The PDK used here is ASAP7 with modified .lib files: the timing, capacitance and power values were changed, while the .lef, .gds and wire RC files are unchanged. All results below are for the modified .lib, and differ from what the original PDK gives.

## src/rtl/song_reader_pkg.sv

```systemverilog
// ---------------------------------------------------------------------------
// song_reader_pkg : shared widths, markers and state encoding for the player
// Revision: 1.0
// ---------------------------------------------------------------------------
`default_nettype none

package song_reader_pkg;

  localparam int DEF_IDX_W  = 5;
  localparam int DEF_NOTE_W = 6;
  localparam int DEF_DUR_W  = 6;
  localparam int SONG_W     = 2;
  localparam int END_MARKER = 0;

  typedef enum logic [2:0] {
    ST_IDLE      = 3'd0,
    ST_FETCH     = 3'd1,
    ST_WAIT_ROM  = 3'd2,
    ST_WAIT_DONE = 3'd3,
    ST_DONE      = 3'd4,
    ST_END       = 3'd5
  } state_e;

endpackage

`default_nettype wire

```

## src/rtl/song_note_counter.sv

```systemverilog
// ---------------------------------------------------------------------------
// song_note_counter : note index counter with clear, enable and terminal flag
// Revision: 1.0
// ---------------------------------------------------------------------------
`default_nettype none

module song_note_counter #(
  parameter int W = 5
) (
  input  logic         clk,
  input  logic         rst_n,
  input  logic         clr,
  input  logic         en,
  output logic [W-1:0] cnt,
  output logic         tc
);

  logic [W-1:0] cnt_q, cnt_d;

  always_comb begin
    cnt_d = cnt_q;
    if (clr)     cnt_d = '0;
    else if (en) cnt_d = cnt_q + 1'b1;
  end

  always_ff @(posedge clk or negedge rst_n) begin
    if (!rst_n) cnt_q <= '0;
    else        cnt_q <= cnt_d;
  end

  assign cnt = cnt_q;
  assign tc  = &cnt_q;

endmodule

`default_nettype wire

```

## src/rtl/song_reader.sv

```systemverilog
// ---------------------------------------------------------------------------
// song_reader : walks a song's note list in the external ROM and hands each
//               note to note_player; pulses song_done at the end of the song
// Revision: 1.0
// ---------------------------------------------------------------------------
`default_nettype none

module song_reader
  import song_reader_pkg::*;
#(
  parameter int IDX_W  = DEF_IDX_W,
  parameter int NOTE_W = DEF_NOTE_W,
  parameter int DUR_W  = DEF_DUR_W
) (
  input  logic                    clk,
  input  logic                    reset,
  input  logic                    reset_play,
  input  logic                    play,
  input  logic [SONG_W-1:0]       song,
  input  logic                    note_done,
  output logic [SONG_W+IDX_W-1:0] rom_addr,
  input  logic [NOTE_W+DUR_W-1:0] rom_data,
  output logic                    new_note,
  output logic [NOTE_W-1:0]       note,
  output logic [DUR_W-1:0]        duration,
  output logic                    song_done
);

  state_e              state_q, state_d;
  logic [SONG_W-1:0]   cur_song_q, cur_song_d;
  logic [NOTE_W-1:0]   note_q, note_d;
  logic [DUR_W-1:0]    dur_q, dur_d;
  logic                new_note_q, new_note_d;
  logic                song_done_q, song_done_d;

  logic [IDX_W-1:0]    idx;
  logic                idx_last;
  logic                idx_clr;
  logic                idx_en;

  logic [NOTE_W-1:0]   rom_note;
  logic [DUR_W-1:0]    rom_dur;

  assign rom_note = rom_data[NOTE_W+DUR_W-1:DUR_W];
  assign rom_dur  = rom_data[DUR_W-1:0];

  song_note_counter #(.W(IDX_W)) u_idx (
    .clk   (clk),
    .rst_n (reset),
    .clr   (idx_clr),
    .en    (idx_en),
    .cnt   (idx),
    .tc    (idx_last)
  );

  always_comb begin
    state_d     = state_q;
    cur_song_d  = cur_song_q;
    note_d      = note_q;
    dur_d       = dur_q;
    new_note_d  = 1'b0;
    song_done_d = 1'b0;
    idx_clr     = 1'b0;
    idx_en      = 1'b0;

    if (reset_play) begin
      state_d    = ST_IDLE;
      cur_song_d = song;
      note_d     = '0;
      dur_d      = '0;
      idx_clr    = 1'b1;
    end else begin
      case (state_q)
        ST_IDLE: begin
          if (play) begin
            cur_song_d = song;
            state_d    = ST_FETCH;
          end
        end
        ST_FETCH: begin
          if (play) state_d = ST_WAIT_ROM;
        end
        ST_WAIT_ROM: begin
          if (rom_dur == DUR_W'(END_MARKER)) begin
            song_done_d = 1'b1;
            state_d     = ST_DONE;
          end else begin
            note_d     = rom_note;
            dur_d      = rom_dur;
            new_note_d = 1'b1;
            state_d    = ST_WAIT_DONE;
          end
        end
        ST_WAIT_DONE: begin
          // The last slot ends the song instead of wrapping the index.
          if (note_done) begin
            if (idx_last) begin
              song_done_d = 1'b1;
              state_d     = ST_DONE;
            end else begin
              idx_en  = 1'b1;
              state_d = ST_FETCH;
            end
          end
        end
        ST_DONE: begin
          idx_clr = 1'b1;
          state_d = ST_END;
        end
        ST_END:  state_d = ST_END;
        default: state_d = ST_IDLE;
      endcase
    end
  end

  always_ff @(posedge clk or negedge reset) begin
    if (!reset) begin
      state_q     <= ST_IDLE;
      cur_song_q  <= '0;
      note_q      <= '0;
      dur_q       <= '0;
      new_note_q  <= 1'b0;
      song_done_q <= 1'b0;
    end else begin
      state_q     <= state_d;
      cur_song_q  <= cur_song_d;
      note_q      <= note_d;
      dur_q       <= dur_d;
      new_note_q  <= new_note_d;
      song_done_q <= song_done_d;
    end
  end

  assign rom_addr  = {cur_song_q, idx};
  assign new_note  = new_note_q;
  assign note      = note_q;
  assign duration  = dur_q;
  assign song_done = song_done_q;

endmodule

`default_nettype wire

```

## config.mk

```make
export PLATFORM = asap7
export DESIGN_NAME = song_reader
export DESIGN_NICKNAME = d
export VERILOG_FILES = /design/src/rtl/song_reader_pkg.sv /design/src/rtl/song_note_counter.sv /design/src/rtl/song_reader.sv
export SDC_FILE = /design/constraint.sdc
export NUM_CORES = 1
export LEC_CHECK = 0
export BC_NLDM_LIB_FILES = /design/modified/asap7sc7p5t_AO_RVT_FF_nldm_211120.lib /design/modified/asap7sc7p5t_INVBUF_RVT_FF_nldm_220122.lib /design/modified/asap7sc7p5t_OA_RVT_FF_nldm_211120.lib /design/modified/asap7sc7p5t_SIMPLE_RVT_FF_nldm_211120.lib /design/modified/asap7sc7p5t_SEQ_RVT_FF_nldm_220123.lib
export CAP_MARGIN = 20
export CORE_MARGIN = 0.75
export CORE_UTILIZATION = 45
export CORNER = BC
export DETAILED_ROUTE_END_ITERATION = 16
export DONT_BUFFER_PORTS = 1
export GPL_TIMING_DRIVEN = 0
export HOLD_SLACK_MARGIN = 15.0
export SYNTH_ARGS = -nofsm -noshare
export SYNTH_HDL_FRONTEND = slang
export SYNTH_SLANG_ARGS = --single-unit
```

## constraint.sdc

```tcl
# times in ps, capacitances in fF
create_clock -name clk -period 233 [get_ports clk]
set_input_delay 69.9 -clock clk [delete_from_list [all_inputs] [get_ports clk]]
set_output_delay 69.9 -clock clk [all_outputs]
set_load 0.5 [all_outputs]
```

## asap7_excerpts/config.mk

```make
# Some lines of asap7/config.mk
# A value set with ?= is a default, which the design's own settings replace.
export DONT_USE_CELLS          = *x1p*_ASAP7* *xp*_ASAP7*
export DONT_USE_CELLS          += SDF* ICG*
export IO_PLACER_H             ?= M4
export IO_PLACER_V             ?= M5
export MIN_ROUTING_LAYER       ?= M2
export MIN_CLK_ROUTING_LAYER   ?= M4
export MAX_ROUTING_LAYER       ?= M7
```

## asap7_excerpts/tech.lef

```lef
# Some lines of asap7/lef/asap7_tech_1x_201209.lef
LAYER M1
  TYPE ROUTING ;
  DIRECTION VERTICAL ;
  PITCH 0.036 ;
  WIDTH 0.018 ;
END M1
LAYER M2
  TYPE ROUTING ;
  DIRECTION HORIZONTAL ;
  WIDTH 0.018 ;
  PITCH 0.045 0.036 ;
END M2
LAYER M3
  TYPE ROUTING ;
  DIRECTION VERTICAL ;
  PITCH 0.036 ;
  WIDTH 0.018 ;
END M3
LAYER M4
  TYPE ROUTING ;
  DIRECTION HORIZONTAL ;
  PITCH 0.048 ;
  WIDTH 0.024 ;
END M4
LAYER M5
  TYPE ROUTING ;
  DIRECTION VERTICAL ;
  PITCH 0.048 ;
  WIDTH 0.024 ;
END M5
LAYER M6
  TYPE ROUTING ;
  DIRECTION HORIZONTAL ;
  PITCH 0.064 ;
  WIDTH 0.032 ;
END M6
LAYER M7
  TYPE ROUTING ;
  DIRECTION VERTICAL ;
  PITCH 0.064 ;
  WIDTH 0.032 ;
  TYPE ROUTING ;
  DIRECTION VERTICAL ;
END M7
# Some lines of asap7/lef/asap7sc7p5t_28_R_1x_220121a.lef
SITE asap7sc7p5t
  CLASS CORE ;
  SIZE 0.054 BY 0.270 ;
END asap7sc7p5t
```

## asap7_excerpts/setRC.tcl

```tcl
# Some lines of asap7/setRC.tcl
# kohm/um and fF/um, for estimates until the routed wires are extracted.
set_layer_rc -layer M2 -resistance 4.62311E-02 -capacitance 1.84542E-01
set_layer_rc -layer M3 -resistance 3.63251E-02 -capacitance 1.53955E-01
set_layer_rc -layer M4 -resistance 2.03083E-02 -capacitance 1.89434E-01
set_layer_rc -layer M5 -resistance 1.93005E-02 -capacitance 1.71593E-01
set_layer_rc -layer M6 -resistance 1.18619E-02 -capacitance 1.76146E-01
set_layer_rc -layer M7 -resistance 1.25311E-02 -capacitance 1.47030E-01
set_wire_rc -signal -resistance 3.23151E-02 -capacitance 1.73323E-01
set_wire_rc -clock -resistance 5.13971E-02 -capacitance 1.44549E-01
```

## asap7_excerpts/modified/cells.lib

```liberty
/* modified .lib (not the original values) */
/* An excerpt, not the whole library; the values are the modified ones that the flow read. Cells:
   for some kinds of gate, the type with the most total area after synthesis (run 1). Some cells of
   the worst setup path after synthesis (run 1) are included. Delay tables are given for some arcs
   of that path, cut to the rows and columns near its slews and loads. The other tables are samples,
   cut to their first index points. Units and nominal conditions, the same in each file, are given
   once. Other cells, attributes and tables are omitted. */
/* /design/modified/asap7sc7p5t_AO_RVT_FF_nldm_211120.lib (modified) */
library (asap7sc7p5t_AO_RVT_FF_nldm_211120) {
  delay_model : table_lookup;
  capacitive_load_unit (1,ff);
  leakage_power_unit : "1pW";
  time_unit : "1ps";
  voltage_unit : "1V";
  nom_voltage : 0.77;
  lu_table_template (delay_template_7x7_x1) {
    variable_1 : input_net_transition;
    variable_2 : total_output_net_capacitance;
  }
  power_lut_template (power_template_7x7_x1) {
    variable_1 : input_transition_time;
    variable_2 : total_output_net_capacitance;
  }
  cell (AO22x1_ASAP7_75t_R) {
    area : 0.13122;
    leakage_power () {
      value : 54.627;
    }
    pin (Y) {
      direction : output;
      function : "(A1 * A2) + (B1 * B2)";
      max_capacitance : 46.08;
      timing () {
        related_pin : "A1";
        timing_sense : positive_unate;
        timing_type : combinational;
        cell_rise (delay_template_7x7_x1) {
          index_1 ("5, 10");
          index_2 ("0.72, 1.44, 2.88");
          values ( \
            "8.84156, 10.2554, 12.695", \
            "9.38941, 10.8014, 13.241" \
          );
        }
      }
      internal_power () {
        related_pin : "B2";
        when : "(!A1 * !A2 * B1)";
        rise_power (power_template_7x7_x1) {
          index_1 ("5, 10");
          index_2 ("0.72, 1.44, 2.88");
          values ( \
            "0.12437, 0.129456, 0.134973", \
            "0.12015, 0.124939, 0.130523" \
          );
        }
      }
    }
    pin (A1) {
      direction : input;
      capacitance : 0.606077;
      rise_capacitance : 0.606077;
      fall_capacitance : 0.605735;
    }
    pin (A2) {
      direction : input;
      capacitance : 0.658596;
      rise_capacitance : 0.65051;
      fall_capacitance : 0.658596;
    }
    pin (B1) {
      direction : input;
      capacitance : 0.64165;
      rise_capacitance : 0.64165;
      fall_capacitance : 0.634069;
    }
    pin (B2) {
      direction : input;
      capacitance : 0.680548;
      rise_capacitance : 0.680548;
      fall_capacitance : 0.679706;
    }
  }
}
/* /design/modified/asap7sc7p5t_INVBUF_RVT_FF_nldm_220122.lib (modified) */
library (asap7sc7p5t_INVBUF_RVT_FF_nldm_211120) {
  lu_table_template (delay_template_7x7_x1) {
    variable_1 : input_net_transition;
    variable_2 : total_output_net_capacitance;
  }
  cell (BUFx2_ASAP7_75t_R) {
    area : 0.0729;
    leakage_power () {
      value : 59.1454;
    }
    pin (Y) {
      direction : output;
      function : "A";
      max_capacitance : 92.16;
    }
    pin (A) {
      direction : input;
      capacitance : 0.715532;
      rise_capacitance : 0.715532;
      fall_capacitance : 0.715115;
    }
  }
  cell (BUFx6f_ASAP7_75t_R) {
    area : 0.1458;
    pin (Y) {
      direction : output;
      function : "A";
      max_capacitance : 184.32;
      timing () {
        related_pin : "A";
        timing_sense : positive_unate;
        timing_type : combinational;
        cell_fall (delay_template_7x7_x1) {
          index_1 ("5, 10, 20");
          index_2 ("5.76, 11.52, 23.04");
          values ( \
            "13.5589, 16.3544, 21.3135", \
            "15.2838, 18.0999, 23.049", \
            "18.4464, 21.2109, 26.1573" \
          );
        }
      }
    }
    pin (A) {
      direction : input;
      capacitance : 1.65312;
      rise_capacitance : 1.65312;
      fall_capacitance : 1.64873;
    }
  }
  cell (INVx1_ASAP7_75t_R) {
    area : 0.04374;
    leakage_power () {
      value : 33.9208;
    }
    pin (Y) {
      direction : output;
      function : "!A";
      max_capacitance : 46.08;
      timing () {
        related_pin : "A";
        timing_sense : negative_unate;
        timing_type : combinational;
        cell_rise (delay_template_7x7_x1) {
          index_1 ("5, 10, 20");
          index_2 ("0.72, 1.44, 2.88");
          values ( \
            "3.75808, 5.18704, 7.98518", \
            "4.82754, 6.40386, 9.18939", \
            "6.34103, 8.43486, 11.7342" \
          );
        }
      }
    }
    pin (A) {
      direction : input;
      capacitance : 0.793111;
      rise_capacitance : 0.793066;
      fall_capacitance : 0.793111;
    }
  }
}
/* /design/modified/asap7sc7p5t_OA_RVT_FF_nldm_211120.lib (modified) */
library (asap7sc7p5t_OA_RVT_FF_nldm_211120) {
  lu_table_template (delay_template_7x7_x1) {
    variable_1 : input_net_transition;
    variable_2 : total_output_net_capacitance;
  }
  cell (OA21x2_ASAP7_75t_R) {
    area : 0.10206;
    leakage_power () {
      value : 74.5876;
    }
    pin (Y) {
      direction : output;
      function : "(A1 * B) + (A2 * B)";
      max_capacitance : 92.16;
      timing () {
        related_pin : "A1";
        timing_sense : positive_unate;
        timing_type : combinational;
        cell_rise (delay_template_7x7_x1) {
          index_1 ("5, 10");
          index_2 ("1.44, 2.88");
          values ( \
            "10.0993, 11.7333", \
            "11.0429, 12.6774" \
          );
        }
      }
    }
    pin (A1) {
      direction : input;
      capacitance : 0.828598;
      rise_capacitance : 0.817561;
      fall_capacitance : 0.828598;
    }
    pin (A2) {
      direction : input;
      capacitance : 0.868977;
      rise_capacitance : 0.868977;
      fall_capacitance : 0.868884;
    }
    pin (B) {
      direction : input;
      capacitance : 0.85267;
      rise_capacitance : 0.85267;
      fall_capacitance : 0.843198;
    }
  }
}
/* /design/modified/asap7sc7p5t_SIMPLE_RVT_FF_nldm_211120.lib (modified) */
library (asap7sc7p5t_SIMPLE_RVT_FF_nldm_250407) {
  lu_table_template (delay_template_7x7) {
    variable_1 : input_net_transition;
    variable_2 : total_output_net_capacitance;
  }
  power_lut_template (power_template_7x7) {
    variable_1 : input_transition_time;
    variable_2 : total_output_net_capacitance;
  }
  cell (AND3x1_ASAP7_75t_R) {
    area : 0.08748;
    cell_leakage_power : 36.1101;
    leakage_power () {
      value : 36.1101;
    }
    pin (Y) {
      direction : output;
      function : "(A * B * C)";
      max_capacitance : 46.08;
    }
    pin (A) {
      direction : input;
      capacitance : 0.95385;
      rise_capacitance : 0.952536;
      fall_capacitance : 0.95385;
    }
    pin (B) {
      direction : input;
      capacitance : 0.894173;
      rise_capacitance : 0.894173;
      fall_capacitance : 0.877863;
    }
    pin (C) {
      direction : input;
      capacitance : 0.942309;
      rise_capacitance : 0.942309;
      fall_capacitance : 0.924878;
    }
  }
  cell (AND5x2_ASAP7_75t_R) {
    area : 0.2916;
    pin (Y) {
      direction : output;
      function : "(A * B * C * D * E)";
      max_capacitance : 368.64;
      timing () {
        related_pin : "E";
        timing_sense : positive_unate;
        timing_type : combinational;
        cell_fall (delay_template_7x7) {
          index_1 ("20, 40");
          index_2 ("5.76, 11.52");
          values ( \
            "34.2301, 42.1537", \
            "41.253, 49.1215" \
          );
        }
      }
    }
    pin (A) {
      direction : input;
      capacitance : 1.58648;
      rise_capacitance : 1.58159;
      fall_capacitance : 1.58648;
    }
    pin (B) {
      direction : input;
      capacitance : 1.51636;
      rise_capacitance : 1.51636;
      fall_capacitance : 1.47108;
    }
    pin (C) {
      direction : input;
      capacitance : 1.56277;
      rise_capacitance : 1.56277;
      fall_capacitance : 1.5171;
    }
    pin (D) {
      direction : input;
      capacitance : 1.51415;
      rise_capacitance : 1.51415;
      fall_capacitance : 1.46329;
    }
    pin (E) {
      direction : input;
      capacitance : 1.49704;
      rise_capacitance : 1.49704;
      fall_capacitance : 1.44612;
    }
  }
  cell (NAND2x1_ASAP7_75t_R) {
    area : 0.08748;
    cell_leakage_power : 52.5764;
    leakage_power () {
      value : 52.5764;
    }
    pin (Y) {
      direction : output;
      function : "(!A) + (!B)";
      max_capacitance : 46.08;
      timing () {
        related_pin : "B";
        timing_sense : negative_unate;
        timing_type : combinational;
        cell_rise (delay_template_7x7) {
          index_1 ("20, 40");
          index_2 ("0.72, 1.44");
          values ( \
            "7.03234, 8.988", \
            "9.33079, 11.893" \
          );
        }
      }
    }
    pin (A) {
      direction : input;
      capacitance : 1.56452;
      rise_capacitance : 1.56452;
      fall_capacitance : 1.5157;
    }
    pin (B) {
      direction : input;
      capacitance : 1.5668;
      rise_capacitance : 1.56446;
      fall_capacitance : 1.5668;
    }
  }
  cell (NOR2x1_ASAP7_75t_R) {
    area : 0.08748;
    cell_leakage_power : 30.2761;
    leakage_power () {
      value : 30.2761;
    }
    pin (Y) {
      direction : output;
      function : "(!A * !B)";
      max_capacitance : 46.08;
      timing () {
        related_pin : "A";
        timing_sense : negative_unate;
        timing_type : combinational;
        cell_rise (delay_template_7x7) {
          index_1 ("5, 10");
          index_2 ("0.72, 1.44");
          values ( \
            "5.97205, 7.63477", \
            "7.04476, 8.76055" \
          );
        }
      }
      internal_power () {
        related_pin : "B";
        rise_power (power_template_7x7) {
          index_1 ("5, 10, 20");
          index_2 ("0.72, 1.44, 2.88");
          values ( \
            "0.606088, 0.620095, 0.63136", \
            "0.590515, 0.602131, 0.617439", \
            "0.587763, 0.593657, 0.603419" \
          );
        }
      }
    }
    pin (A) {
      direction : input;
      capacitance : 1.22017;
      rise_capacitance : 1.17908;
      fall_capacitance : 1.22017;
    }
    pin (B) {
      direction : input;
      capacitance : 1.23669;
      rise_capacitance : 1.23669;
      fall_capacitance : 1.2345;
    }
  }
  cell (OR2x2_ASAP7_75t_R) {
    area : 0.08748;
    cell_leakage_power : 110.003;
    leakage_power () {
      value : 110.003;
    }
    pin (Y) {
      direction : output;
      function : "(A) + (B)";
      max_capacitance : 92.16;
    }
    pin (A) {
      direction : input;
      capacitance : 0.752096;
      rise_capacitance : 0.735579;
      fall_capacitance : 0.752096;
    }
    pin (B) {
      direction : input;
      capacitance : 0.749375;
      rise_capacitance : 0.749375;
      fall_capacitance : 0.748627;
    }
  }
  cell (OR5x2_ASAP7_75t_R) {
    area : 0.13122;
    pin (Y) {
      direction : output;
      function : "(A) + (B) + (C) + (D) + (E)";
      max_capacitance : 92.16;
      timing () {
        related_pin : "D";
        timing_sense : positive_unate;
        timing_type : combinational;
        cell_fall (delay_template_7x7) {
          index_1 ("10, 20");
          index_2 ("2.88, 5.76, 11.52");
          values ( \
            "43.6582, 49.4936, 58.9198", \
            "45.3345, 51.1744, 60.6015" \
          );
        }
      }
    }
    pin (A) {
      direction : input;
      capacitance : 0.743115;
      rise_capacitance : 0.743115;
      fall_capacitance : 0.741148;
    }
    pin (B) {
      direction : input;
      capacitance : 0.684531;
      rise_capacitance : 0.669641;
      fall_capacitance : 0.684531;
    }
    pin (C) {
      direction : input;
      capacitance : 0.681926;
      rise_capacitance : 0.66613;
      fall_capacitance : 0.681926;
    }
    pin (D) {
      direction : input;
      capacitance : 0.681763;
      rise_capacitance : 0.664986;
      fall_capacitance : 0.681763;
    }
    pin (E) {
      direction : input;
      capacitance : 0.736748;
      rise_capacitance : 0.719007;
      fall_capacitance : 0.736748;
    }
  }
  cell (TIEHIx1_ASAP7_75t_R) {
    area : 0.04374;
    cell_leakage_power : 0.536205;
    leakage_power () {
      value : 0.536205;
    }
    pin (H) {
      direction : output;
      function : "1";
    }
  }
  cell (XNOR2x1_ASAP7_75t_R) {
    area : 0.17496;
    cell_leakage_power : 109.125;
    leakage_power () {
      value : 109.125;
    }
    pin (Y) {
      direction : output;
      function : "(A * B) + (!A * !B)";
      max_capacitance : 46.08;
      timing () {
        related_pin : "A";
        timing_sense : non_unate;
        timing_type : combinational;
        cell_rise (delay_template_7x7) {
          index_1 ("5, 10, 20");
          index_2 ("0.72, 1.44");
          values ( \
            "6.15312, 7.79725", \
            "7.45469, 9.06783", \
            "9.50981, 11.5096" \
          );
        }
      }
    }
    pin (A) {
      direction : input;
      capacitance : 1.96703;
      rise_capacitance : 1.9148;
      fall_capacitance : 1.96703;
    }
    pin (B) {
      direction : input;
      capacitance : 1.98811;
      rise_capacitance : 1.97139;
      fall_capacitance : 1.98811;
    }
  }
}
/* /design/modified/asap7sc7p5t_SEQ_RVT_FF_nldm_220123.lib (modified) */
library (asap7sc7p5t_SEQ_RVT_FF_nldm_220123) {
  lu_table_template (delay_template_7x7) {
    variable_1 : input_net_transition;
    variable_2 : total_output_net_capacitance;
  }
  power_lut_template (passive_power_template_7x1) {
    variable_1 : input_transition_time;
  }
  cell (DFFASRHQNx1_ASAP7_75t_R) {
    area : 0.37908;
    leakage_power () {
      value : 144.91;
    }
    pin (QN) {
      direction : output;
      function : "IQN";
      max_capacitance : 46.08;
      timing () {
        related_pin : "CLK";
        timing_sense : non_unate;
        timing_type : rising_edge;
        cell_fall (delay_template_7x7) {
          index_1 ("5, 10, 20");
          index_2 ("1.44, 2.88");
          values ( \
            "36.801, 42.5485", \
            "38.1999, 43.948", \
            "40.7442, 46.5002" \
          );
        }
      }
    }
    pin (CLK) {
      direction : input;
      capacitance : 0.649066;
      rise_capacitance : 0.649066;
      fall_capacitance : 0.648816;
      internal_power () {
        when : "(!D * !RESETN * !SETN * !QN)";
        rise_power (passive_power_template_7x1) {
          index_1 ("5, 10");
          values ( \
            "0.32781, 0.323067" \
          );
        }
      }
    }
    pin (D) {
      direction : input;
      capacitance : 0.804223;
      rise_capacitance : 0.804223;
      fall_capacitance : 0.800459;
    }
    pin (RESETN) {
      direction : input;
      capacitance : 1.03575;
      rise_capacitance : 1.03575;
      fall_capacitance : 1.03239;
    }
    pin (SETN) {
      direction : input;
      capacitance : 1.50215;
      rise_capacitance : 1.49912;
      fall_capacitance : 1.50215;
    }
    ff (IQN,IQNN) {
      clear : "!SETN";
      clocked_on : "CLK";
      next_state : "!D";
      preset : "!RESETN";
    }
  }
}
```

Results with the modified .lib:
The excerpt's cells in the synthesized netlist (run 1).
Instances and area: DFFASRHQNx1 (number 24, total area 9.098 µm²); AO22x1 (number 11, total area 1.443 µm²); NOR2x1 (number 15, total area 1.312 µm²); INVx1 (number 26, total area 1.137 µm²); AND3x1 (number 6, total area 0.525 µm²); OA21x2 (number 5, total area 0.510 µm²); AND5x2 (number 1, total area 0.292 µm²); NAND2x1 (number 3, total area 0.262 µm²); OR2x2 (number 3, total area 0.262 µm²); BUFx2 (number 3, total area 0.219 µm²); XNOR2x1 (number 1, total area 0.175 µm²); BUFx6f (number 1, total area 0.146 µm²); OR5x2 (number 1, total area 0.131 µm²); TIEHIx1 (number 1, total area 0.044 µm²); other types (16) (number 28, total area 3.076 µm²); all cells (number 129, total area 18.633 µm²).

Slew, load and delay along the worst setup path after synthesis (run 1). No wires, ideal clock.

Kind: reg2reg. Clock arrival at the launching flip-flop: 0.0 ps.

Arc by arc: DFFASRHQNx1 (pins CLK -> QN, edge in and out rise -> fall, input slew 0.0 ps, fanout 1, output load 1.65 fF, arc delay 36.2 ps); BUFx6f (pins A -> Y, edge in and out fall -> fall, input slew 18.4 ps, fanout 7, output load 8.29 fF, arc delay 19.1 ps); OR5x2 (pins D -> Y, edge in and out fall -> fall, input slew 10.9 ps, fanout 3, output load 3.61 fF, arc delay 45.3 ps); AND5x2 (pins E -> Y, edge in and out fall -> fall, input slew 20.3 ps, fanout 5, output load 7.00 fF, arc delay 36.1 ps); NAND2x1 (pins B -> Y, edge in and out fall -> rise, input slew 23.3 ps, fanout 1, output load 0.89 fF, arc delay 7.9 ps); AND3x2 (pins B -> Y, edge in and out rise -> rise, input slew 10.6 ps, fanout 1, output load 0.80 fF, arc delay 21.9 ps).

Data arrival time: 166.5 ps. Required time: 219.5 ps. Path slack: 52.9 ps.

Results with the modified .lib:
==> results of run 1 <==
==> path summary, 6_finish.rpt <==
| path | slack [ps] | depth (start not counted) | to | start |
|---|---|---|---|---|
| setup / recovery | 43 | 5 | u_idx.cnt[0] | u_idx.cnt[2] |
| hold / removal | 23 | 1 | duration[2] | rom_data[2] |
| setup reg to reg | 43 | 5 | u_idx.cnt[0] | u_idx.cnt[2] |
| hold reg to reg | 41 | 2 | duration[5] | duration[5] |
| max in group asynchronous | 169 | 1 | u_idx.cnt[1] | reset |
| min in group asynchronous | 44 | 1 | duration[2] | reset |
==> flip-flops by register name, summed over array words and instances, names as in the netlist <==
signal and flops:
duration 6, note 6, u_idx.cnt 5, state_q 3, cur_song_q 2, new_note 1, song_done 1
==> power by group through the flow <==
stage,combinational (mW),sequential (mW),clock (mW)
after floorplan,0.105,0.134,0
after global placement,0.113,0.135,0
after detailed placement,0.114,0.135,0
after CTS,0.118,0.132,0.0789
after global routing,0.124,0.133,0.0838
final,0.118,0.132,0.0766
==> cell type report <==
type,instances,share of cell area (%)
sequential,24,42.5
multi-input combinational,72,36.4
tap,46,6.27
inverter,26,5.32
tie,24,4.91
buffer,6,2.66
clock buffer,4,1.57
timing repair buffer,1,0.341
==> critical path, delay by kind of cell (launching register included) <==
family / cells / cell delay, ps
xor gates and xnor gates: 1 / 12
buffers and inverters: 1 / 19
and+or+nand+nor: 3 / 101
DFF: 1 / 45
==> cell usage after synthesis <==
cell type and n:
OA21x2 5, TIEHIx1 1, BUFx2 3, OR2x2 3, XNOR2x1 1, BUFx4f 1, AO221x1 2, AND5x2 1
BUFx6f 1, AO21x1 5, NOR2x1 15, AND2x2 2, AND2x4 1, OA211x2 3, AND3x2 1, OR5x2 1
AOI21x1 2, OAI21x1 2, AO32x1 2, OR5x1 1, OR3x1 1, NOR3x1 1, AO22x1 11, OR4x1 2
DFFASRHQNx1 24, NAND2x1 3, BUFx3 1, AND3x1 6, AND4x1 1, INVx1 26
==> routing by layer <==
layer,share of wire [%],track usage [%],vias to the layer above
M2,35,15.4,674
M5,7.3,3.95,0
M1,-,-,461
M7,0,0,-
M4,11,2.36,24
M6,0,0,0
M3,46,14.3,72
==> repair_timing <==
action / CTS / global route
endpoints found under the hold margin: 24 / 0
hold buffers: 1 / 0
gates resized for setup: 0 / 0
==> metrics by stage <==
step                      total power, mW  util, %  instances
after global routing                0.341     53.6        203
after global placement              0.248     52.6        198
final                               0.327     53.6        203
after floorplan                     0.239        -        152
after CTS                           0.329     53.6        203
after detailed placement            0.249     52.6        198
==> logic make-up after synthesis <==
| family | share of synthesized area [%] |
|---|---|
| simple gates | 20.8 |
| xor+xnor | 0.939 |
| flops | 48.8 |
| buf+inv | 9.15 |
| compound gates | 20.0 |
| other cells | 0.235 |
==> flow_metrics.env, run 1 <==
export IMPL_seq_power_share_pct=40.3
export IMPL_finalWirelength_um=344
export IMPL_clock_latency_ps=40
export IMPL_cp_required_ps=263
export IMPL_status="finished clean"
export IMPL_wl_m4_um=38
export IMPL_drive_gt1_share_pct=17.8
export IMPL_ys_seq_elements=24
export IMPL_clk_pin_slew_ps=36
export IMPL_synth_seq_area_share_pct=48.8
export IMPL_vias=1231
export IMPL_setup_tns_ps=0
export IMPL_avgSynthCellArea_um2=0.144
export IMPL_hp_class="in -> reg"
export IMPL_wl_m3_um=157
export IMPL_cts_setup_buffers=0
export IMPL_layout_common_cells="26 x INVx1, 24 x DFFASRHQNx1, 24 x TIEHIx1"
export IMPL_path_class="reg -> reg"
export IMPL_drv_slew=0
export IMPL_synth_area_top_cells="DFFASRHQNx1 49%, AO22x1 7.7%, NOR2x1 7.0%"
export IMPL_grt_use_total_pct=7.30
export IMPL_fin_nets=177
export IMPL_mostFrequentLayoutCell="INVx1"
export IMPL_syn_cell_area_um2=18.6
export IMPL_fillers=214
export IMPL_cpMaxStageDelayCell="OR5x2"
export IMPL_ant_nets=0
export IMPL_wl_per_cell_um=1.69
export IMPL_p_int_mw=0.181
export IMPL_clock_skew_ps=3.75
export IMPL_cts_root_buf="BUFx2"
export IMPL_vdd_drop_max_uv=4420
export IMPL_drv_cap=0
export IMPL_ios=40
export IMPL_setup_violations=0
export IMPL_p_per_area_nw_per_um2=15300
export IMPL_cp_max_fo=7
export IMPL_p_leak_nw=6.44
export IMPL_drc=0
export IMPL_clock_sinks=24
export IMPL_htreeDepth=1
export IMPL_ys_types=30
export IMPL_period_share_pct=81.6
export IMPL_rsz0062_at_grt="false"
export IMPL_fin_hold_ws_ps=22.6
export IMPL_synth_top_area_share_pct=48.8
export IMPL_clockBufferDepth=2
export IMPL_portBuffers=0
export IMPL_first_iter_violations=9
export IMPL_yosysWarnings=1
export IMPL_max_slew_margin_pct=70.0
export IMPL_grt_overflow_total=0
export IMPL_synth_cells=129
export IMPL_start_util_pct=46.7
export IMPL_worst_slew_pin_slew_ps=96.1
export IMPL_diodes=0
export IMPL_multi_input_area_um2=7.79
export IMPL_num_rows=23
export IMPL_swShare_pct=44.6
export IMPL_setup_ws_ps=43.0
export IMPL_fp_dieW_um=7.93
export IMPL_regArea_um2=9.10
export IMPL_tritoncts="done"
export IMPL_pwr_share_clk_pct=23.5
export IMPL_dp_hpwl_um=259
export IMPL_final_area_um2=21.4
export IMPL_die_h_um=7.93
export IMPL_m2Wirelength_um=121
export IMPL_max_freq_ghz=5.26
export IMPL_synth_top_area_cell="DFFASRHQNx1"
export IMPL_comb_power_share_pct=36.2
export IMPL_grt_pass1_vias=1178
export IMPL_grt_pass1_wl_um=547
export IMPL_drt_pass1_iter_count=3
export IMPL_p_switching_mw=0.146
export IMPL_cp_slowest_stage_delay_ps=47
export IMPL_placed_cell_area_um2=21.0
export IMPL_area_growth_pct=14.8
export IMPL_grt_max_degree=25
export IMPL_setup_worst_path_start_class="flop"
export IMPL_via_per_inst=6.06
export IMPL_pre_cts_slack_ps=48.5
export IMPL_arrival_ps=220
export IMPL_end_kind="flop"
export IMPL_period_needed_ps=190
export IMPL_path_cells="BUFx6f > OR5x2 > AND5x2 > XNOR2x1 > AND2x4"
export IMPL_cts_buffers=3
export IMPL_core_area_um2=39.9
export IMPL_place_congestion=0.559
export IMPL_die_area_um2=62.9
export IMPL_hold_viol=0
Power figures use the tool's default switching activity.
==> run 2, diff against run 1 <==
- clock period: 233 -> 165 ps (I/O delays scaled with it)
Results with the modified .lib:
==> run 2 against run 1 <==
- the flow now finishes with violations (negative setup slack)
- clock skew grew 0.52 ps
- clock power increased by 22%
- final cell count grew 21%
- register-to-register slack got worse by 43 ps
- routed wire length up 15%
- sequential share of layout area shrank 6.1 points
- die area unchanged
- setup slack worse by 43 ps
- design area is 17% higher
- non-clock buffer count grew 44
- via count increased by 19%
- first-iteration DRC count fell by 78%
==> flow_metrics.env, run 2 (synthesis gave the netlist of run 1 again) <==
export IMPL_portBuffers=0
export IMPL_clock_latency_ps=40
export IMPL_wl_m4_um=38
export IMPL_status="complete, but fails checks"
export IMPL_m2Wirelength_um=135
export IMPL_end_kind="output port"
export IMPL_arrival_ps=116
export IMPL_min_path_cells=2
export IMPL_r2r_setup_slack_ps=-0.3
export IMPL_path_cells="BUFx3 > INVx2"
export IMPL_drive_gt1_share_pct=37.5
export IMPL_regArea_um2=9.10
export IMPL_violations="negative setup slack"
export IMPL_setup_tns_ps=-0.617
export IMPL_min_delay_start="rom_data[1]"
export IMPL_p_total_mw=0.496
export IMPL_tritoncts="done"
export IMPL_multi_input_area_um2=7.96
export IMPL_clk_pin_slew_ps=35
export IMPL_grt_overflow_total=0
export IMPL_place_congestion=0.522
export IMPL_grt_pass1_vias=1372
export IMPL_placed_cell_area_um2=21.1
export IMPL_fp_dieW_um=7.93
export IMPL_wl_per_cell_um=1.61
export IMPL_num_rows=23
export IMPL_final_area_um2=24.9
export IMPL_rsz0062_at_grt="true"
export IMPL_drt_pass1_iter_count=3
export IMPL_die_area_um2=62.9
export IMPL_vdd_drop_max_uv=7100
export IMPL_r2r_end="u_idx.cnt[1]"
export IMPL_layout_common_cells="38 x BUFx2, 24 x DFFASRHQNx1, 24 x TIEHIx1"
export IMPL_dp_hpwl_um=246
export IMPL_reg2reg_depth=4
export IMPL_area_growth_pct=33.9
export IMPL_fin_util_pct=62.5
export IMPL_cpMaxStageDelayCell="DFFASRHQNx1"
export IMPL_fin_nets=221
export IMPL_drc=0
export IMPL_mostFrequentLayoutCell="BUFx2"
export IMPL_setup_ws_ps=-0.283
export IMPL_start_util_pct=46.7
export IMPL_clock_sinks=24
export IMPL_period_needed_ps=165
export IMPL_path_class="reg -> out"
export IMPL_diodes=0
export IMPL_setup_worst_path_start_class="flop"
export IMPL_hold_viol=0
export IMPL_worst_slew_pin_slew_ps=97.4
export IMPL_cp_slowest_stage_delay_ps=51
export IMPL_min_to="duration[1]"
export IMPL_cp_required_ps=116
export IMPL_setup_violations=3
export IMPL_period_share_pct=100
export IMPL_clockBufferDepth=2
export IMPL_htreeDepth=1
export IMPL_fillers=219
export IMPL_cp_max_fo=4
export IMPL_wl_m3_um=201
export IMPL_core_area_um2=39.9
export IMPL_finalWirelength_um=397
export IMPL_grt_use_total_pct=7.70
export IMPL_grt_max_degree=25
export IMPL_p_leak_nw=8.69
export IMPL_drv_slew=0
export IMPL_ant_nets=0
export IMPL_hp_class="in -> reg"
export IMPL_via_per_inst=5.96
export IMPL_die_h_um=7.93
export IMPL_vias=1465
export IMPL_grt_pass1_wl_um=595
export IMPL_fin_hold_ws_ps=16.9
export IMPL_p_per_area_nw_per_um2=19900
export IMPL_max_freq_ghz=6.05
export IMPL_drv_cap=0
export IMPL_rr_startpoint="u_idx.cnt[1]"
export IMPL_clock_skew_ps=4.26
export IMPL_max_slew_margin_pct=69.6
export IMPL_cts_root_buf="BUFx2"
export IMPL_cts_buffers=3
export IMPL_ios=40
export IMPL_first_iter_violations=2
run 2: changes by cell type in the layout (fill, tap and decap cells not counted), moves of 3 or more:
cell / before / now
BUFx2: 7 / 38
BUFx3: 1 / 13
INVx1: 26 / 23
INVx2: 0 / 3
run 2: metal layers:
| layer | GRT usage [%] | part of all wire (%) | vias to the layer above |
|---|---|---|---|
| M4 | 1.67 | 9.6 | 24 |
| M7 | 0 | 0 | - |
| M1 | - | - | 548 |
| M2 | 16.4 | 34 | 791 |
| M3 | 16.5 | 51 | 102 |
| M5 | 2.78 | 5.5 | 0 |
| M6 | 0 | 0 | 0 |
run 2: critical path, delay by kind of cell, from the launching register on:
family / cells / cell delay, ps
buf+inv: 2 / 25
flops: 1 / 51
run 2: final cells by class:
type	instances	share of cell area [%]
Tie cell	24	4.21
Clock buffer	3	0.877
Timing Repair Buffer	47	14.7
Inverter	26	4.73
Tap cell	46	5.38
Sequential cell	24	36.5
Multi-Input combinational cell	72	31.9
Buffer	4	1.75
run 2: worst max-delay path by stage:
stage            startpoint      endpoint  slack (ps)  cells after the start
2_1_floorplan  u_idx.cnt[3]  u_idx.cnt[1]         -12                      4
3_3_place_gp   u_idx.cnt[3]  u_idx.cnt[1]         -18                      4
3_5_place_dp   u_idx.cnt[3]  u_idx.cnt[1]         -17                      4
4_1_cts        u_idx.cnt[1]  u_idx.cnt[1]          -8                      4
5_1_grt        u_idx.cnt[0]   rom_addr[0]          -6                      2
6_report       u_idx.cnt[0]   rom_addr[0]        -0.3                      2
run 2: what timing repair did:
item                                   CTS  global route
gates cloned                             0             1
gates resized for setup                  6             2
hold buffers                            20            12
pin swaps                                2             4
setup buffers                            8             6
endpoints found under the hold margin   42            12
setup endpoints to repair               14            19
run 2: power breakdown:
group          total [mW]  switching [mW]  leakage [nW]  internal [mW]
registers           0.188          0.0188          1.87          0.169
logic               0.214           0.124          6.73         0.0903
clock network      0.0933          0.0765        0.0887         0.0168
total               0.496           0.219          8.69          0.276
run 2: per-stage QoR:
stage	setup slack (ps)	instances
after floorplan	-12.3	152
after global routing	-5.70	246
final	-0.283	246
after CTS	-8.12	228
after detailed placement	-17.1	198
after global placement	-17.6	198
==> run 3, diff against run 2 <==
- clock period: 165 -> 150 ps (I/O delays scaled with it)
Results with the modified .lib:
==> run 3 against run 2 <==
- the flow still finishes with violations (negative setup slack)
- clock skew about the same
- combinational power increased by 29%
- design area increased by 6.3%
- power increased by 21%
- critical path type is now reg -> reg
- core utilization increased by 3.9 points
- hold slack got worse by 1.7 ps
- via count decreased by 0.27%
- non-clock buffer count increased by 13
- global-route usage increased by 1.1 points
- flip-flop and latch count unchanged
- sequential power increased by 9%
- largest power group unchanged
==> flow_metrics.env, run 3 (synthesis gave the netlist of run 1 again) <==
export IMPL_status="complete, but fails checks"
export IMPL_violations="negative setup slack"
export IMPL_period_share_pct=110
export IMPL_layout_common_cells="40 x BUFx2, 24 x DFFASRHQNx1, 24 x TIEHIx1"
export IMPL_clk_pin_slew_ps=39
export IMPL_core_area_um2=39.9
export IMPL_end_kind="flop"
export IMPL_path_cells="OR5x2 > AND5x2 > NAND2x1 > AND3x2"
export IMPL_p_switching_mw=0.266
export IMPL_hp_class="in -> async"
export IMPL_wl_m3_um=215
export IMPL_p_total_mw=0.598
export IMPL_pwr_share_clk_pct=19.4
export IMPL_setup_violations=16
export IMPL_drc=0
export IMPL_wl_m4_um=27
export IMPL_critPathTopFamily="simple AND/OR/NAND/NOR gates"
export IMPL_tritoncts="done"
export IMPL_first_iter_violations=48
export IMPL_fin_hold_ws_ps=15.2
export IMPL_drive_gt1_share_pct=46.7
export IMPL_r2r_end="u_idx.cnt[1]"
export IMPL_ant_nets=0
export IMPL_clock_skew_ps=4.30
export IMPL_arrival_ps=199
export IMPL_critPathLaunch="u_idx.cnt[0]"
export IMPL_final_area_um2=26.5
export IMPL_period_needed_ps=165
export IMPL_portBuffers=0
export IMPL_place_inst=198
export IMPL_max_freq_ghz=6.04
export IMPL_fin_nets=234
export IMPL_grt_pass1_wl_um=660
export IMPL_area_growth_pct=42.3
export IMPL_path_class="reg -> reg"
export IMPL_pre_cts_slack_ps=-33.2
export IMPL_reg2reg_depth=4
export IMPL_drv_slew=0
export IMPL_cp_slowest_stage_delay_ps=52
export IMPL_seq_power_share_pct=34.4
export IMPL_grt_max_degree=25
export IMPL_p_int_mw=0.331
export IMPL_mostFrequentLayoutCell="BUFx2"
export IMPL_wl_per_cell_um=1.56
export IMPL_max_slew_margin_pct=69.1
export IMPL_diodes=0
export IMPL_instances_no_fill=260
export IMPL_placed_cell_area_um2=21.3
export IMPL_num_rows=23
export IMPL_setup_tns_ps=-100
export IMPL_p_per_area_nw_per_um2=22500
export IMPL_drt_pass1_iter_count=3
export IMPL_via_per_inst=5.62
export IMPL_vias=1461
export IMPL_cp_required_ps=183
export IMPL_cpMaxStageDelayCell="DFFASRHQNx1"
export IMPL_m2Wirelength_um=138
export IMPL_worstPathBufferInverterCount=0
export IMPL_r2r_setup_slack_ps=-15
export IMPL_grt_use_total_pct=8.77
export IMPL_cp_depth=4
export IMPL_start_util_pct=46.7
export IMPL_fp_dieW_um=7.93
export IMPL_place_congestion=0.509
export IMPL_vdd_drop_max_uv=8090
export IMPL_cts_root_buf="BUFx2"
export IMPL_ios=40
export IMPL_grt_overflow_total=0
export IMPL_p_leak_nw=10.2
export IMPL_swShare_pct=44.6
export IMPL_drv_cap=0
export IMPL_setup_ws_ps=-15.5
export IMPL_htreeDepth=1
export IMPL_clock_latency_ps=42
export IMPL_finalWirelength_um=405
export IMPL_rsz0062_at_grt="true"
export IMPL_worst_slew_pin_slew_ps=98.9
export IMPL_die_area_um2=62.9
export IMPL_grt_pass1_vias=1553
export IMPL_die_h_um=7.93
export IMPL_comb_power_share_pct=46.3
export IMPL_clock_sinks=24
export IMPL_clockBufferDepth=2
export IMPL_cts_buffers=3
export IMPL_dp_hpwl_um=246
export IMPL_hold_viol=0
export IMPL_fin_util_pct=66.5
export IMPL_cp_max_fo=5
export IMPL_setup_worst_path_start_class="flop"
export IMPL_rr_startpoint="u_idx.cnt[0]"
export IMPL_crit_end="u_idx.cnt[1]"
-- run 3: worst min path at each step --
stage | start | endpoint | slack, ps
3_3_place_gp | reset | u_idx.cnt[2] | 30
6_report | reset | u_idx.cnt[3] | 15
4_1_cts | reset_play | u_idx.cnt[2] | 4
5_1_grt | reset_play | cur_song_q[1] | 16
2_1_floorplan | reset | cur_song_q[0] | 30
3_5_place_dp | reset | u_idx.cnt[2] | 30
-- run 3: layout make-up --
type | count | area (µm²)
Tie cell | 24 | 1.05
Inverter | 26 | 1.22
Clock buffer | 3 | 0.219
Sequential cell | 24 | 9.10
Clock inverter | 1 | 0.0729
Buffer | 5 | 0.598
Tap cell | 46 | 1.34
Multi-Input combinational cell | 72 | 8.11
Timing Repair Buffer | 59 | 4.81
Fill cell | 226 | 13.4
-- run 3: routing by layer --
metal / vias to the layer above / share of wire (%) / global-route usage, %
M7: - / 0 / 0
M6: 0 / 0 / 0
M5: 0 / 5.7 / 3.29
M4: 28 / 6.7 / 2.08
M3: 64 / 53 / 20.3
M2: 793 / 34 / 16.8
M1: 576 / - / -
-- run 3: power by group through the flow --
stage	logic [mW]	registers [mW]	clock network, mW
after floorplan	0.173	0.208	0
after global placement	0.185	0.209	0
after detailed placement	0.187	0.210	0
after CTS	0.258	0.206	0.118
after global routing	0.289	0.207	0.125
final	0.276	0.205	0.116
-- run 3: worst reg2reg max path: stages, from the launching register on --
cell and delay, ps:
DFFASRHQNx1 52, OR5x2 42, AND5x2 29, NAND2x1 11, AND3x2 22
-- run 3: timing repair --
item | CTS | global route
pin swaps | 15 | 17
hold buffers | 34 | 2
gates cloned | 1 | 0
setup buffers | 19 | 3
resized for setup | 12 | 9
endpoints found under the setup margin | 24 | 24
hold endpoints to repair | 46 | 5
